### config.mk
export PLATFORM = ihp-sg13g2
export DESIGN_NAME = branch_history_table
export DESIGN_NICKNAME = d
export VERILOG_FILES = /design/src/rtl/bp_pkg.sv /design/src/rtl/sat_counter_update.sv /design/src/rtl/branch_history_table.sv
export SDC_FILE = /design/constraint.sdc
export NUM_CORES = 1
export LEC_CHECK = 0
export BUFFER_PORTS_ARGS = -buffer_cell sg13g2_buf_1
export CAP_MARGIN = 20
export CORE_ASPECT_RATIO = 1.1
export CORE_UTILIZATION = 58
export DETAILED_ROUTE_END_ITERATION = 8
export PLACE_DENSITY = 0.86
export SLEW_MARGIN = 0
export SYNTH_ARGS = -nofsm -noshare
export SYNTH_HDL_FRONTEND = slang
export SYNTH_SLANG_ARGS = --single-unit
### constraint.sdc
create_clock -name clk -period 1.6 [get_ports clk]
set_input_delay 0.24 -clock clk [delete_from_list [all_inputs] [get_ports clk]]
set_output_delay 0.24 -clock clk [all_outputs]
set_load 0.05 [all_outputs]
### src/rtl/bp_pkg.sv
// Shared branch-predictor types and helpers: state encoding, saturating counter step, defaults.
// Latency: n/a (package only; functions are purely combinational).
// Backpressure: n/a.
package bp_pkg;

   // Table walker / run state of the branch history table.
   typedef enum logic [0:0] {
      BHT_CLEAR = 1'b0,
      BHT_RUN   = 1'b1
   } bht_state_t;

   // Widest confidence counter any predictor in this family uses.
   localparam int MAX_CNT_W = 4;

   // Default counter width and its strongly-taken initial value.
   localparam int DEF_CNT_W    = 2;
   localparam int DEF_INIT_CNT = (1 << DEF_CNT_W) - 1;

   // One saturating step toward the resolved outcome; max_val is the
   // all-ones value of the caller's real counter width.
   function automatic logic [MAX_CNT_W-1:0] sat_step(
      input logic [MAX_CNT_W-1:0] cnt,
      input logic                 taken,
      input logic [MAX_CNT_W-1:0] max_val
   );
      logic [MAX_CNT_W-1:0] nxt;
      nxt = cnt;
      if (taken) begin
         if (cnt != max_val) nxt = cnt + MAX_CNT_W'(1);
      end else begin
         if (cnt != '0) nxt = cnt - MAX_CNT_W'(1);
      end
      return nxt;
   endfunction

endpackage

### src/rtl/sat_counter_update.sv
// Next-value logic for one saturating confidence counter.
// Latency: combinational, zero cycles.
// Backpressure: none; output follows inputs every cycle.
module sat_counter_update
   import bp_pkg::*;
#(
   parameter int CNT_W = DEF_CNT_W
) (
   input  logic [CNT_W-1:0] cnt,
   input  logic             taken,
   output logic [CNT_W-1:0] next_cnt
);

   localparam logic [MAX_CNT_W-1:0] MAX_V = MAX_CNT_W'((1 << CNT_W) - 1);

   // Widen to the shared helper's width, step, and narrow back.
   always_comb begin
      next_cnt = CNT_W'(sat_step(MAX_CNT_W'(cnt), taken, MAX_V));
   end

endmodule

### src/rtl/branch_history_table.sv
// Table of saturating confidence counters indexed by fetch PC (optionally gshare), with clear walker and stats.
// Latency: prediction is combinational from pred_pc; updates land at the next clock edge, clear takes ENTRIES cycles.
// Backpressure: none on lookup; updates are dropped while ready is low (table being initialised).
module branch_history_table
   import bp_pkg::*;
#(
   parameter int  ENTRIES  = 16,
   parameter int  PC_W     = 32,
   parameter int  CNT_W    = DEF_CNT_W,
   parameter int  INIT_CNT = (1 << CNT_W) - 1,
   parameter bit  GSHARE   = 1'b0,
   parameter int  STAT_W   = 32,
   localparam int IDX_W    = $clog2(ENTRIES)
) (
   input  logic              clk,
   input  logic              rst,
   input  logic              clr_req,
   output logic              ready,
   input  logic [PC_W-1:0]   pred_pc,
   output logic              pred_taken,
   output logic [IDX_W-1:0]  pred_idx,
   input  logic              upd_valid,
   input  logic [IDX_W-1:0]  upd_idx,
   input  logic              upd_taken,
   input  logic              upd_mispred,
   output logic [STAT_W-1:0] branch_cnt,
   output logic [STAT_W-1:0] mispred_cnt
);

   localparam logic [CNT_W-1:0] INIT_V   = CNT_W'(INIT_CNT);
   localparam logic [IDX_W-1:0] LAST_IDX = IDX_W'(ENTRIES - 1);

   bht_state_t       state;
   logic [IDX_W-1:0] ptr;
   logic [IDX_W-1:0] ghr;
   logic [CNT_W-1:0] cnt_tab [ENTRIES];

   logic [IDX_W-1:0] base_idx;
   logic [CNT_W-1:0] upd_cur;
   logic [CNT_W-1:0] upd_next;
   logic             run_upd;
   logic             unused_pc_bits;

   assign base_idx       = pred_pc[IDX_W+1:2];
   assign unused_pc_bits = ^{pred_pc[PC_W-1:IDX_W+2], pred_pc[1:0]};
   assign run_upd        = (state == BHT_RUN) && upd_valid;

   // Index selection: bimodal uses the PC slice directly, gshare folds in resolved history.
   generate
      if (GSHARE) begin : g_gshare
         assign pred_idx = base_idx ^ ghr;
      end else begin : g_bimodal
         assign pred_idx = base_idx;
      end
   endgenerate

   // Lookup reads the table directly (no bypass); while clearing, report the init value.
   always_comb begin
      pred_taken = INIT_V[CNT_W-1];
      if (state == BHT_RUN) pred_taken = cnt_tab[pred_idx][CNT_W-1];
   end

   assign upd_cur = cnt_tab[upd_idx];

   sat_counter_update #(
      .CNT_W (CNT_W)
   ) u_sat (
      .cnt      (upd_cur),
      .taken    (upd_taken),
      .next_cnt (upd_next)
   );

   // Walker/run FSM with registered ready; owns the clear pointer and the resolved-outcome history.
   always_ff @(posedge clk) begin
      if (rst) begin
         state <= BHT_CLEAR;
         ptr   <= '0;
         ghr   <= '0;
         ready <= 1'b0;
      end else begin
         case (state)
            BHT_CLEAR: begin
               // clr_req and updates are deliberately ignored while walking.
               ptr <= ptr + IDX_W'(1);
               if (ptr == LAST_IDX) begin
                  state <= BHT_RUN;
                  ready <= 1'b1;
               end
            end
            BHT_RUN: begin
               if (clr_req) begin
                  state <= BHT_CLEAR;
                  ptr   <= '0;
                  ghr   <= '0;
                  ready <= 1'b0;
               end else if (upd_valid) begin
                  ghr <= {ghr[IDX_W-2:0], upd_taken};
               end
            end
            default: begin
               state <= BHT_CLEAR;
               ptr   <= '0;
               ready <= 1'b0;
            end
         endcase
      end
   end

   // Table writes: the walker initialises one entry per cycle, otherwise apply resolved outcomes.
   always_ff @(posedge clk) begin
      if (!rst) begin
         if (state == BHT_CLEAR) begin
            cnt_tab[ptr] <= INIT_V;
         end else if (upd_valid) begin
            cnt_tab[upd_idx] <= upd_next;
         end
      end
   end

   // Statistics survive a table clear and saturate rather than wrap.
   always_ff @(posedge clk) begin
      if (rst) begin
         branch_cnt  <= '0;
         mispred_cnt <= '0;
      end else if (run_upd) begin
         if (branch_cnt != '1) branch_cnt <= branch_cnt + STAT_W'(1);
         if (upd_mispred && (mispred_cnt != '1)) mispred_cnt <= mispred_cnt + STAT_W'(1);
      end
   end

endmodule

==> flow_summary.yaml, run 1 <==
run:
  drv_cap: 0
sta:
  worstMarginPinSlew_ns: 0.424
  slew_viol_final: 0
  drv_fanout: 1
  finalSetupViolations: 0
  period_needed_ns: 1.47
  max_freq_mhz: 679
  tns_ns: 0
  relSlewSlack_pct: 83.1
  min_period_over_period_pct: 92.0
  fin_skew_ns: 0.0107
  rsz0062_at_grt: "no"
  hold_viol: 0
routing:
  viasPerCell: 5.97
  drt-pass1-iter-count: 5
  wl_metal2_um: 12200
  wire_per_inst_um: 22.9
  route.metal4.wl_um: 987
  vias: 5748
  drc: 0
  wirelength_um: 22000
  wl_metal3_um: 8840
  initialDrtViolationCount: 490
  postRouteAntennaNets: 0
final_layout:
  drive_gt1_share_pct: 5.61
  mostFrequentLayoutCells: "buf_1, dfrbpq_1, tiehi"
  layout.cells.most_common: "buf_1"
  fillers: 850
  post-route-util_pct: 72.2
  final_cells: 963
  antennaDiodeCount: 0
  syn_to_final_growth_pct: 19.9
  nets: 997
critical_path:
  startpoint_type: "flop"
  worstSetupPathType: "flop to flop"
  cp_max_fo: 8
  arrival_ns: 1.65
  crit_slowest_cell: "dfrbpq_1"
  cp.required_ns: 1.78
  cp.depth: 6
  r2r_end: "mispred_cnt[13]$_SDFFE_PP0P_"
  path_buf_inv: 1
  rrSetupSlack_ns: 0.13
  cpLargestDelayFamily: "simple AND/OR/NAND/NOR gates"
  rr_worst_depth: 6
  worstPathCellList: "nand4_1, or3_1, nor4_2, buf_1, nor3_1, mux2_1"
  cp-end-kind: "flop"
  r2r_start: "mispred_cnt[9]$_SDFFE_PP0P_"
  critPathMaxStageDelay_ns: 0.25
clock_network:
  clkTransAtPathRegs_ns: 0.03
  cts.sinks: 102
  cts_buffers: 17
  htree_levels: 4
  clock_latency_ns: 0.30
  cts_hold_buffers: 0
  cts_root_buffer: "buf_8"
  clockBufferDepth: 2
  cts_tree: "done"
die:
  ios: 112
  coreArea_um2: 19300
  taps: 0
  start_util_pct: 60.2
  die-width_um: 170
  dieArea_um2: 31200
  die_h_um: 183
  std_cell_rows: 38
global_route:
  antenna_found_initial: 0
  grt_use_total_pct: 9.60
  grt_max_degree: 17
  grt_overflow_total: 0
  grt_pass1_vias: 5489
  grt_pass1_wl_um: 35000
worst_hold_path:
  hold_path.startpoint: "clr_req"
  hold_end: "ptr[3]$_SDFFE_PP0P_"
  holdPathStages: 3
  hp-class: "primary input to flop"
power_and_ir_drop:
  p_int_mw: 4.95
  p_leak_nw: 420
  switchingPower_uw: 942
  total_power_mw: 5.90
  p_clk_share_pct: 38.8
  power.density_nw_per_um2: 423
  seq_power_share_pct: 56.8
  ir_worst_vdd_v: 0.0101
  comb_power_share_pct: 4.5
  swShare_pct: 16.0
synth:
  syn_area_um2: 11600
  ys_seq_area_share_pct: 43.0
  ys.warnings.count: 1
  ys_ff_latch: 102
  synthCells: 725
  synth_cell_types: 35
  synth_area_per_cell_um2: 16.0
place:
  portBuffers: 83
  routabilityCongestion: 0.515
  dp_hpwl_um: 16600
  dpl.cell_count: 933
outcome:
  violations: "fanout limit"
  outcome: "finished, violations left"
## cell families after synthesis
logic type | count (synthesis) | synth area share, %
AOI/OAI and AO/OA | 128 | 10.1
xor gates and xnor gates | 3 | 0.375
buffers and inverters | 116 | 7.32
DFF | 102 | 43.0
muxes | 80 | 14.7
other | 1 | 0.0625
and+or+nand+nor | 295 | 24.4
## how the worst max path moves through the flow
stage,start,endpoint
after global placement,upd_idx[0],cnt_tab[9][1]$_DFFE_PP_
after global routing,mispred_cnt[1]$_SDFFE_PP0P_,mispred_cnt[10]$_SDFFE_PP0P_
final,mispred_cnt[9]$_SDFFE_PP0P_,mispred_cnt[13]$_SDFFE_PP0P_
after CTS,mispred_cnt[9]$_SDFFE_PP0P_,mispred_cnt[27]$_SDFFE_PP0P_
after detailed placement,upd_valid,cnt_tab[9][1]$_DFFE_PP_
after floorplan,branch_cnt[8]$_SDFFE_PP0P_,branch_cnt[9]$_SDFFE_PP0P_
## registers in the layout, summed over array words and instances (netlist names)
name         cells
branch_cnt      32
cnt_tab         32
mispred_cnt     32
ptr              4
ready            1
state            1
## through the flow
stage	worst slack, ns	hold WS [ns]	area [um^2]
after floorplan	0.0674	0.313	12400
after global placement	0.0306	0.295	13100
after detailed placement	-0.0295	0.306	13100
after CTS	0.0680	0.190	13900
after global routing	0.00341	0.206	13900
final	0.128	0.212	13900
## what timing repair did
| item | CTS | global route |
|---|---|---|
| resized for setup | 0 | 5 |
| setup buffers | 0 | 3 |
| setup endpoints to repair | 0 | 7 |
## power groups by stage
| stage | registers [mW] | clock network (mW) | logic, mW |
|---|---|---|---|
| floorplan | 3.38 | 0 | 0.195 |
| global placement | 3.38 | 0 | 0.248 |
| detailed placement | 3.38 | 0 | 0.253 |
| CTS | 3.35 | 2.32 | 0.256 |
| global route | 3.35 | 2.42 | 0.288 |
| finish | 3.35 | 2.29 | 0.264 |
## cell type report
type                            instances  area, um^2  area share (%)
Inverter                               58         316            2.27
Clock buffer                           17         749            5.38
Sequential cell                       102        5000            35.9
Timing Repair Buffer                  168        1310            9.39
Tie cell                              102         740            5.31
Multi-Input combinational cell        506        5770            41.4
Clock inverter                         10        54.4           0.391
## synth_stat cells, drive strengths merged
cell | count | area (um^2)
nand4 | 18 | 196
or2 | 10 | 90.7
or3 | 14 | 181
dfrbpq | 102 | 5000
a21o | 1 | 12.7
nand3 | 18 | 163
nand3b | 4 | 50.8
or4 | 2 | 29.0
nor4 | 17 | 250
nor3 | 51 | 499
o21ai | 92 | 835
tiehi | 1 | 7.26
and3 | 5 | 63.5
inv | 58 | 316
nor2 | 56 | 406
and4 | 10 | 145
xor2 | 1 | 14.5
buf | 58 | 535
mux2 | 67 | 1220
nand2b | 6 | 54.4
and2 | 12 | 109
xnor2 | 2 | 29.0
a22oi | 1 | 10.8
a21oi | 34 | 319
nand2 | 39 | 294
mux4 | 13 | 495
nor2b | 33 | 299
## routing by layer
metal / vias to the layer above / track usage, % / part of all wire (%)
Metal5: - / 0 / 0.064
Metal4: 4 / 0.232 / 4.5
Metal3: 189 / 13.3 / 40
Metal2: 2572 / 26.3 / 55
Metal1: 2983 / - / -
## worst register-to-register path, stage delays in order, from the launching register on
cell and delay, ns:
dfrbpq_1 0.25, nand4_1 0.18, or3_1 0.23, nor4_2 0.24
buf_1 0.21, nor3_1 0.08, mux2_1 0.15
Power figures use the tool's default switching activity.
==> run 2, diff against run 1 <==
- CORE_UTILIZATION: 58 -> 55
- PLACE_DENSITY: 0.86 -> 0.82
- SLEW_MARGIN: 0 -> default
==> run 2 against run 1 <==
The run still ends with fanout limit unresolved. Sequential power is essentially flat. Critical path depth did not move. Design area barely moved. Register-to-register slack got worse by 0.03 ns. Hold slack got worse by 0.0053 ns. Via count fell by 2.1%. Utilization down 3.8 points. Final cell count rose by 0.10%.
==> flow_summary.yaml, run 2 (synthesized netlist as in run 1, its figures left out) <==
power_and_ir_drop:
  swShare_pct: 15.6
  power.density_nw_per_um2: 421
  seq_power_share_pct: 57.0
  p_int_mw: 4.95
  p_leak_nw: 479
  total_power_mw: 5.87
  p_clk_share_pct: 38.5
  comb_power_share_pct: 4.5
  ir_worst_vdd_v: 0.00813
  switchingPower_uw: 915
worst_hold_path:
  hold_path.startpoint: "upd_taken"
  hold_end: "cnt_tab[8][0]$_DFFE_PP_"
  hp-class: "primary input to flop"
  holdPathStages: 3
critical_path:
  cp-end-kind: "flop"
  r2r_start: "mispred_cnt[10]$_SDFFE_PP0P_"
  worstSetupPathType: "flop to flop"
  arrival_ns: 1.66
  startpoint_type: "flop"
  rr_worst_depth: 6
  rrSetupSlack_ns: 0.10
  r2r_end: "mispred_cnt[4]$_SDFFE_PP0P_"
  cp.required_ns: 1.76
  cp_max_fo: 8
clock_network:
  htree_levels: 4
  clkTransAtPathRegs_ns: 0.03
  clock_latency_ns: 0.30
  cts_tree: "done"
  cts_buffers: 17
  cts_resized: 0
  cts_root_buffer: "buf_8"
  postCtsSetupRepairBufs: 0
  cts.sinks: 102
  cts_hold_buffers: 0
  clockBufferDepth: 2
routing:
  viasPerCell: 5.84
  postRouteAntennaNets: 0
  wirelength_um: 20900
  vias: 5626
  initialDrtViolationCount: 319
  drc: 0
  wire_per_inst_um: 21.6
  drt-pass1-iter-count: 4
run:
  drv_cap: 0
final_layout:
  final_cell_area_um2: 13900
  drive_gt1_share_pct: 5.19
  layout.cells.most_common: "buf_1"
  largest_registers: "branch_cnt: 32 flops, cnt_tab: 32 flops, mispred_cnt: 32 flops"
  final_cells: 964
  antennaDiodeCount: 0
  syn_to_final_growth_pct: 20.0
  nets: 998
  mostFrequentLayoutCells: "buf_1, dfrbpq_1, tiehi"
sta:
  fin_skew_ns: 0.00299
  worstMarginPinSlew_ns: 0.405
  period_needed_ns: 1.50
  min_period_over_period_pct: 93.7
  finalSetupViolations: 0
  max_freq_mhz: 667
  drv_fanout: 1
  relSlewSlack_pct: 83.9
  slew_viol_final: 0
  hold_viol: 0
place:
  dpl_cell_area_um2: 13100
  dp_hpwl_um: 16200
  portBuffers: 83
  routabilityCongestion: 0.523
  dpl.cell_count: 931
global_route:
  antenna_found_initial: 0
  grt_pass1_wl_um: 34300
  grt_pass1_vias: 5576
  grt_overflow_total: 0
  grt_max_degree: 17
  grt_use_total_pct: 8.80
die:
  ios: 112
  dieArea_um2: 32500
  die-width_um: 174
  die_h_um: 187
  start_util_pct: 57.0
  std_cell_rows: 39
  taps: 0
  coreArea_um2: 20400
outcome:
  outcome: "finished, violations left"
  violations: "fanout limit"
[run 2: cell types whose count changed in the layout (fill, tap and decap cells not counted), sizes merged]
| cell | before | now |
|---|---|---|
| buf | 185 | 186 |
[run 2: layout make-up]
type	instances	area (um^2)
Clock buffer	17	749
Fill cell	987	6440
Multi-Input combinational cell	506	5760
Sequential cell	102	5000
Inverter	58	316
Timing Repair Buffer	169	1320
Clock inverter	10	54.4
Tie cell	102	740
[run 2: per-layer routing]
layer / part of all wire [%] / routed length, um / vias up / GRT usage (%)
Metal3: 42 / 8770 / 145 / 13.0
Metal4: 4.0 / 835 / 2 / 0.233
Metal2: 54 / 11300 / 2486 / 23.2
Metal5: 0.014 / 3 / - / 0
Metal1: - / - / 2993 / -
[run 2: worst max-delay path, cell delays in order (launching register included)]
cell and delay (ns):
dfrbpq_1 0.23, nand4_1 0.23, or3_1 0.26, nor4_2 0.25
buf_2 0.19, o21ai_1 0.09, a21oi_1 0.10
[run 2: worst max-delay path by stage]
stage | start | end
finish | mispred_cnt[10]$_SDFFE_PP0P_ | mispred_cnt[4]$_SDFFE_PP0P_
global route | mispred_cnt[9]$_SDFFE_PP0P_ | mispred_cnt[3]$_SDFFE_PP0P_
CTS | mispred_cnt[23]$_SDFFE_PP0P_ | mispred_cnt[3]$_SDFFE_PP0P_
detailed placement | upd_valid | cnt_tab[0][1]$_DFFE_PP_
global placement | upd_valid | cnt_tab[1][1]$_DFFE_PP_
floorplan | branch_cnt[8]$_SDFFE_PP0P_ | branch_cnt[9]$_SDFFE_PP0P_
[run 2: stage by stage]
step           setup slack, ns  setup TNS, ns  utilization (%)  hold slack, ns
5_1_grt                -0.0168        -0.0312             68.4           0.203
4_1_cts                 0.0779              0             68.1           0.196
6_report                 0.102              0             68.4           0.207
2_1_floorplan           0.0674              0                -           0.313
3_3_place_gp            0.0378              0             64.2           0.302
3_5_place_dp           0.00803              0             64.2           0.310
[run 2: power by group through the flow]
| stage | clock network [mW] | registers (mW) | logic [mW] |
|---|---|---|---|
| 2_1_floorplan | 0 | 3.38 | 0.195 |
| 3_3_place_gp | 0 | 3.38 | 0.250 |
| 3_5_place_dp | 0 | 3.38 | 0.255 |
| 4_1_cts | 2.30 | 3.35 | 0.256 |
| 5_1_grt | 2.39 | 3.35 | 0.286 |
| 6_report | 2.26 | 3.35 | 0.261 |
==> run 3, diff against run 2 <==
- ABC_AREA: default -> 1
- PLACE_DENSITY: 0.82 -> 0.83
==> run 3 against run 2 <==
The flow finishes with violations (fanout limit, setup timing). Via count is 10% higher. Critical path type unchanged. Power up 7.6%. Critical path depth is 14 higher. Sequential share of layout area fell by 2.2 points. Clock power rose by 4%. Sequential power rose by 9.6%. Synthesized cell count is 1.4% higher. Worst setup slack got worse by 1.1 ns.
==> flow_summary.yaml, run 3 <==
outcome:
  violations: "fanout limit, setup timing"
  outcome: "finished, violations left"
clock_network:
  clkTransAtPathRegs_ns: 0.03
  htree_levels: 4
  cts_tree: "done"
  cts_root_buffer: "buf_8"
  cts_buffers: 17
  cts_hold_buffers: 0
  clockBufferDepth: 2
  cts.sinks: 102
  clock_latency_ns: 0.30
synth:
  synth.top_cells.by_area: "dfrbpq_1, nand2_1, o21ai_1"
  ys_ff_latch: 102
  ys.warnings.count: 1
  synth_commonest_cells: "nand2_1, dfrbpq_1, o21ai_1"
  syn_area_um2: 10900
  synth_cell_types: 32
  yosys.area.top_type_share_pct: 45.9
  synth_largest_area_cell: "dfrbpq_1"
  synthCells: 735
  synthFlopType: "dfrbpq_1"
  synth_area_per_cell_um2: 14.8
  synth.most_common_cell: "nand2_1"
  ys_seq_area_share_pct: 45.9
final_layout:
  fillers: 836
  seq_area_um2: 5010
  nets: 1160
  final_cell_area_um2: 14900
  layout.cells.most_common: "buf_1"
  largest_registers: "branch_cnt: 32 flops, cnt_tab: 32 flops, mispred_cnt: 32 flops"
  mostFrequentLayoutCells: "buf_1, nand2_1, tiehi"
  antennaDiodeCount: 0
  final_cells: 1131
  drive_gt1_share_pct: 18.2
  multi_input_area_um2: 5290
  syn_to_final_growth_pct: 36.6
sta:
  rsz0062_at_grt: "yes"
  slew_viol_final: 0
  drv_fanout: 1
  min_period_over_period_pct: 163
  finalSetupViolations: 64
  max_freq_mhz: 383
  worstMarginPinSlew_ns: 0.370
  relSlewSlack_pct: 85.2
  layout_setup_ws_ns: -1.01
  period_needed_ns: 2.61
  hold_viol: 0
  fin_skew_ns: 0.00979
power_and_ir_drop:
  ir_worst_vdd_v: 0.0125
  total_power_mw: 6.31
  p_leak_nw: 365
  power.density_nw_per_um2: 424
routing:
  postRouteAntennaNets: 0
  drt-pass1-iter-count: 4
  drc: 0
  wire_per_inst_um: 21.6
  wirelength_um: 24500
  vias: 6188
  viasPerCell: 5.47
  initialDrtViolationCount: 389
place:
  portBuffers: 83
  pre_cts_ws_ns: -0.808
  dpl_cell_area_um2: 12900
  dpl.cell_count: 1007
  routabilityCongestion: 0.501
  dp_hpwl_um: 15900
critical_path:
  r2r_start: "branch_cnt[2]$_SDFFE_PP0P_"
  startpoint_type: "flop"
  worstSetupPathType: "flop to flop"
  arrival_ns: 2.79
  cp_max_fo: 8
  cp-end-kind: "flop"
  cp.required_ns: 1.78
  r2r_end: "branch_cnt[3]$_SDFFE_PP0P_"
  rr_worst_depth: 20
  rrSetupSlack_ns: -1.01
die:
  dieArea_um2: 30900
  coreArea_um2: 19200
  die-width_um: 169
  std_cell_rows: 38
  start_util_pct: 56.8
  ios: 112
  die_h_um: 183
  taps: 0
worst_hold_path:
  holdPathStages: 3
  hold_end: "mispred_cnt[23]$_SDFFE_PP0P_"
  hold_path.startpoint: "upd_mispred"
  hp-class: "primary input to flop"
global_route:
  grt_pass1_vias: 5985
  antenna_found_initial: 0
  grt_pass1_wl_um: 38800
  grt_overflow_total: 0
  grt_max_degree: 17
  grt_use_total_pct: 10.9
run:
  drv_cap: 0
-- run 3: logic make-up (layout without fill, tap and decap cells) --
group | Yosys count | count (layout) | share of synthesized area (%)
simple gates | 375 | 375 | 31.5
buf+inv | 101 | 396 | 7.78
flops | 102 | 102 | 45.9
compound gates | 127 | 127 | 10.9
other cells | 1 | 102 | 0.0666
xor+xnor | 29 | 29 | 3.87
-- run 3: worst max path at each step --
stage / startpoint / endpoint / slack (ns) / cells after the start
6_report: branch_cnt[2]$_SDFFE_PP0P_ / branch_cnt[3]$_SDFFE_PP0P_ / -1.01 / 20
3_5_place_dp: branch_cnt[2]$_SDFFE_PP0P_ / branch_cnt[23]$_SDFFE_PP0P_ / -0.81 / 19
3_3_place_gp: branch_cnt[2]$_SDFFE_PP0P_ / branch_cnt[21]$_SDFFE_PP0P_ / -0.75 / 19
2_1_floorplan: mispred_cnt[1]$_SDFFE_PP0P_ / mispred_cnt[28]$_SDFFE_PP0P_ / -1.14 / 17
4_1_cts: branch_cnt[1]$_SDFFE_PP0P_ / branch_cnt[15]$_SDFFE_PP0P_ / -0.79 / 20
5_1_grt: branch_cnt[2]$_SDFFE_PP0P_ / branch_cnt[6]$_SDFFE_PP0P_ / -1.16 / 20
-- run 3: area by class of cell --
cell class | count | area share [%]
Sequential cell | 102 | 33.7
Multi-Input combinational cell | 531 | 35.6
Inverter | 60 | 2.23
Clock buffer | 22 | 5.28
Timing Repair Buffer | 304 | 17.9
Clock inverter | 10 | 0.366
Tie cell | 102 | 4.98
-- run 3: repair_timing --
| item | CTS | global route |
|---|---|---|
| pin swaps | 47 | 43 |
| resized for setup | 50 | 29 |
| setup endpoints to repair | 64 | 64 |
| hold endpoints to repair | 0 | 0 |
| setup buffers | 104 | 17 |
-- run 3: routing by layer --
metal	vias up	track usage [%]	wire length, um
Metal1	3163	-	-
Metal2	2746	30.1	13700
Metal3	279	14.1	8950
Metal4	0	1.20	1810
Metal5	-	0	0
-- run 3: report_power, final --
part / internal (mW) / total, mW / switching [mW]
logic: 0.101 / 0.296 / 0.195
registers: 3.62 / 3.67 / 0.0543
clock network: 1.55 / 2.35 / 0.795
-- run 3: critical path: stages (launching register included) --
cell      delay [ns]
dfrbpq_2        0.19
nand3_1         0.11
nor2_2          0.09
nand3_1         0.13
nor2_2          0.12
nand4_1         0.19
buf_2           0.14
nor3_2          0.09
nand4_1         0.11
buf_2           0.11
nor3_2          0.11
nand4_1         0.14
nor3_2          0.11
nand3_1         0.12
nor2b_1         0.11
nand3_1         0.17
buf_4           0.14
buf_8           0.09
nand3_1         0.07
nand2_1         0.08
nor2_2          0.06
-- run 3: through the flow --
step,setup TNS [ns],hold WS [ns],utilization (%)
floorplan,-61.25,0.266,-
global placement,-38.20,0.275,67.4
detailed placement,-42.72,0.281,67.4
CTS,-44.01,0.234,76.8
global route,-64.30,0.259,77.6
finish,-55.25,0.257,77.6
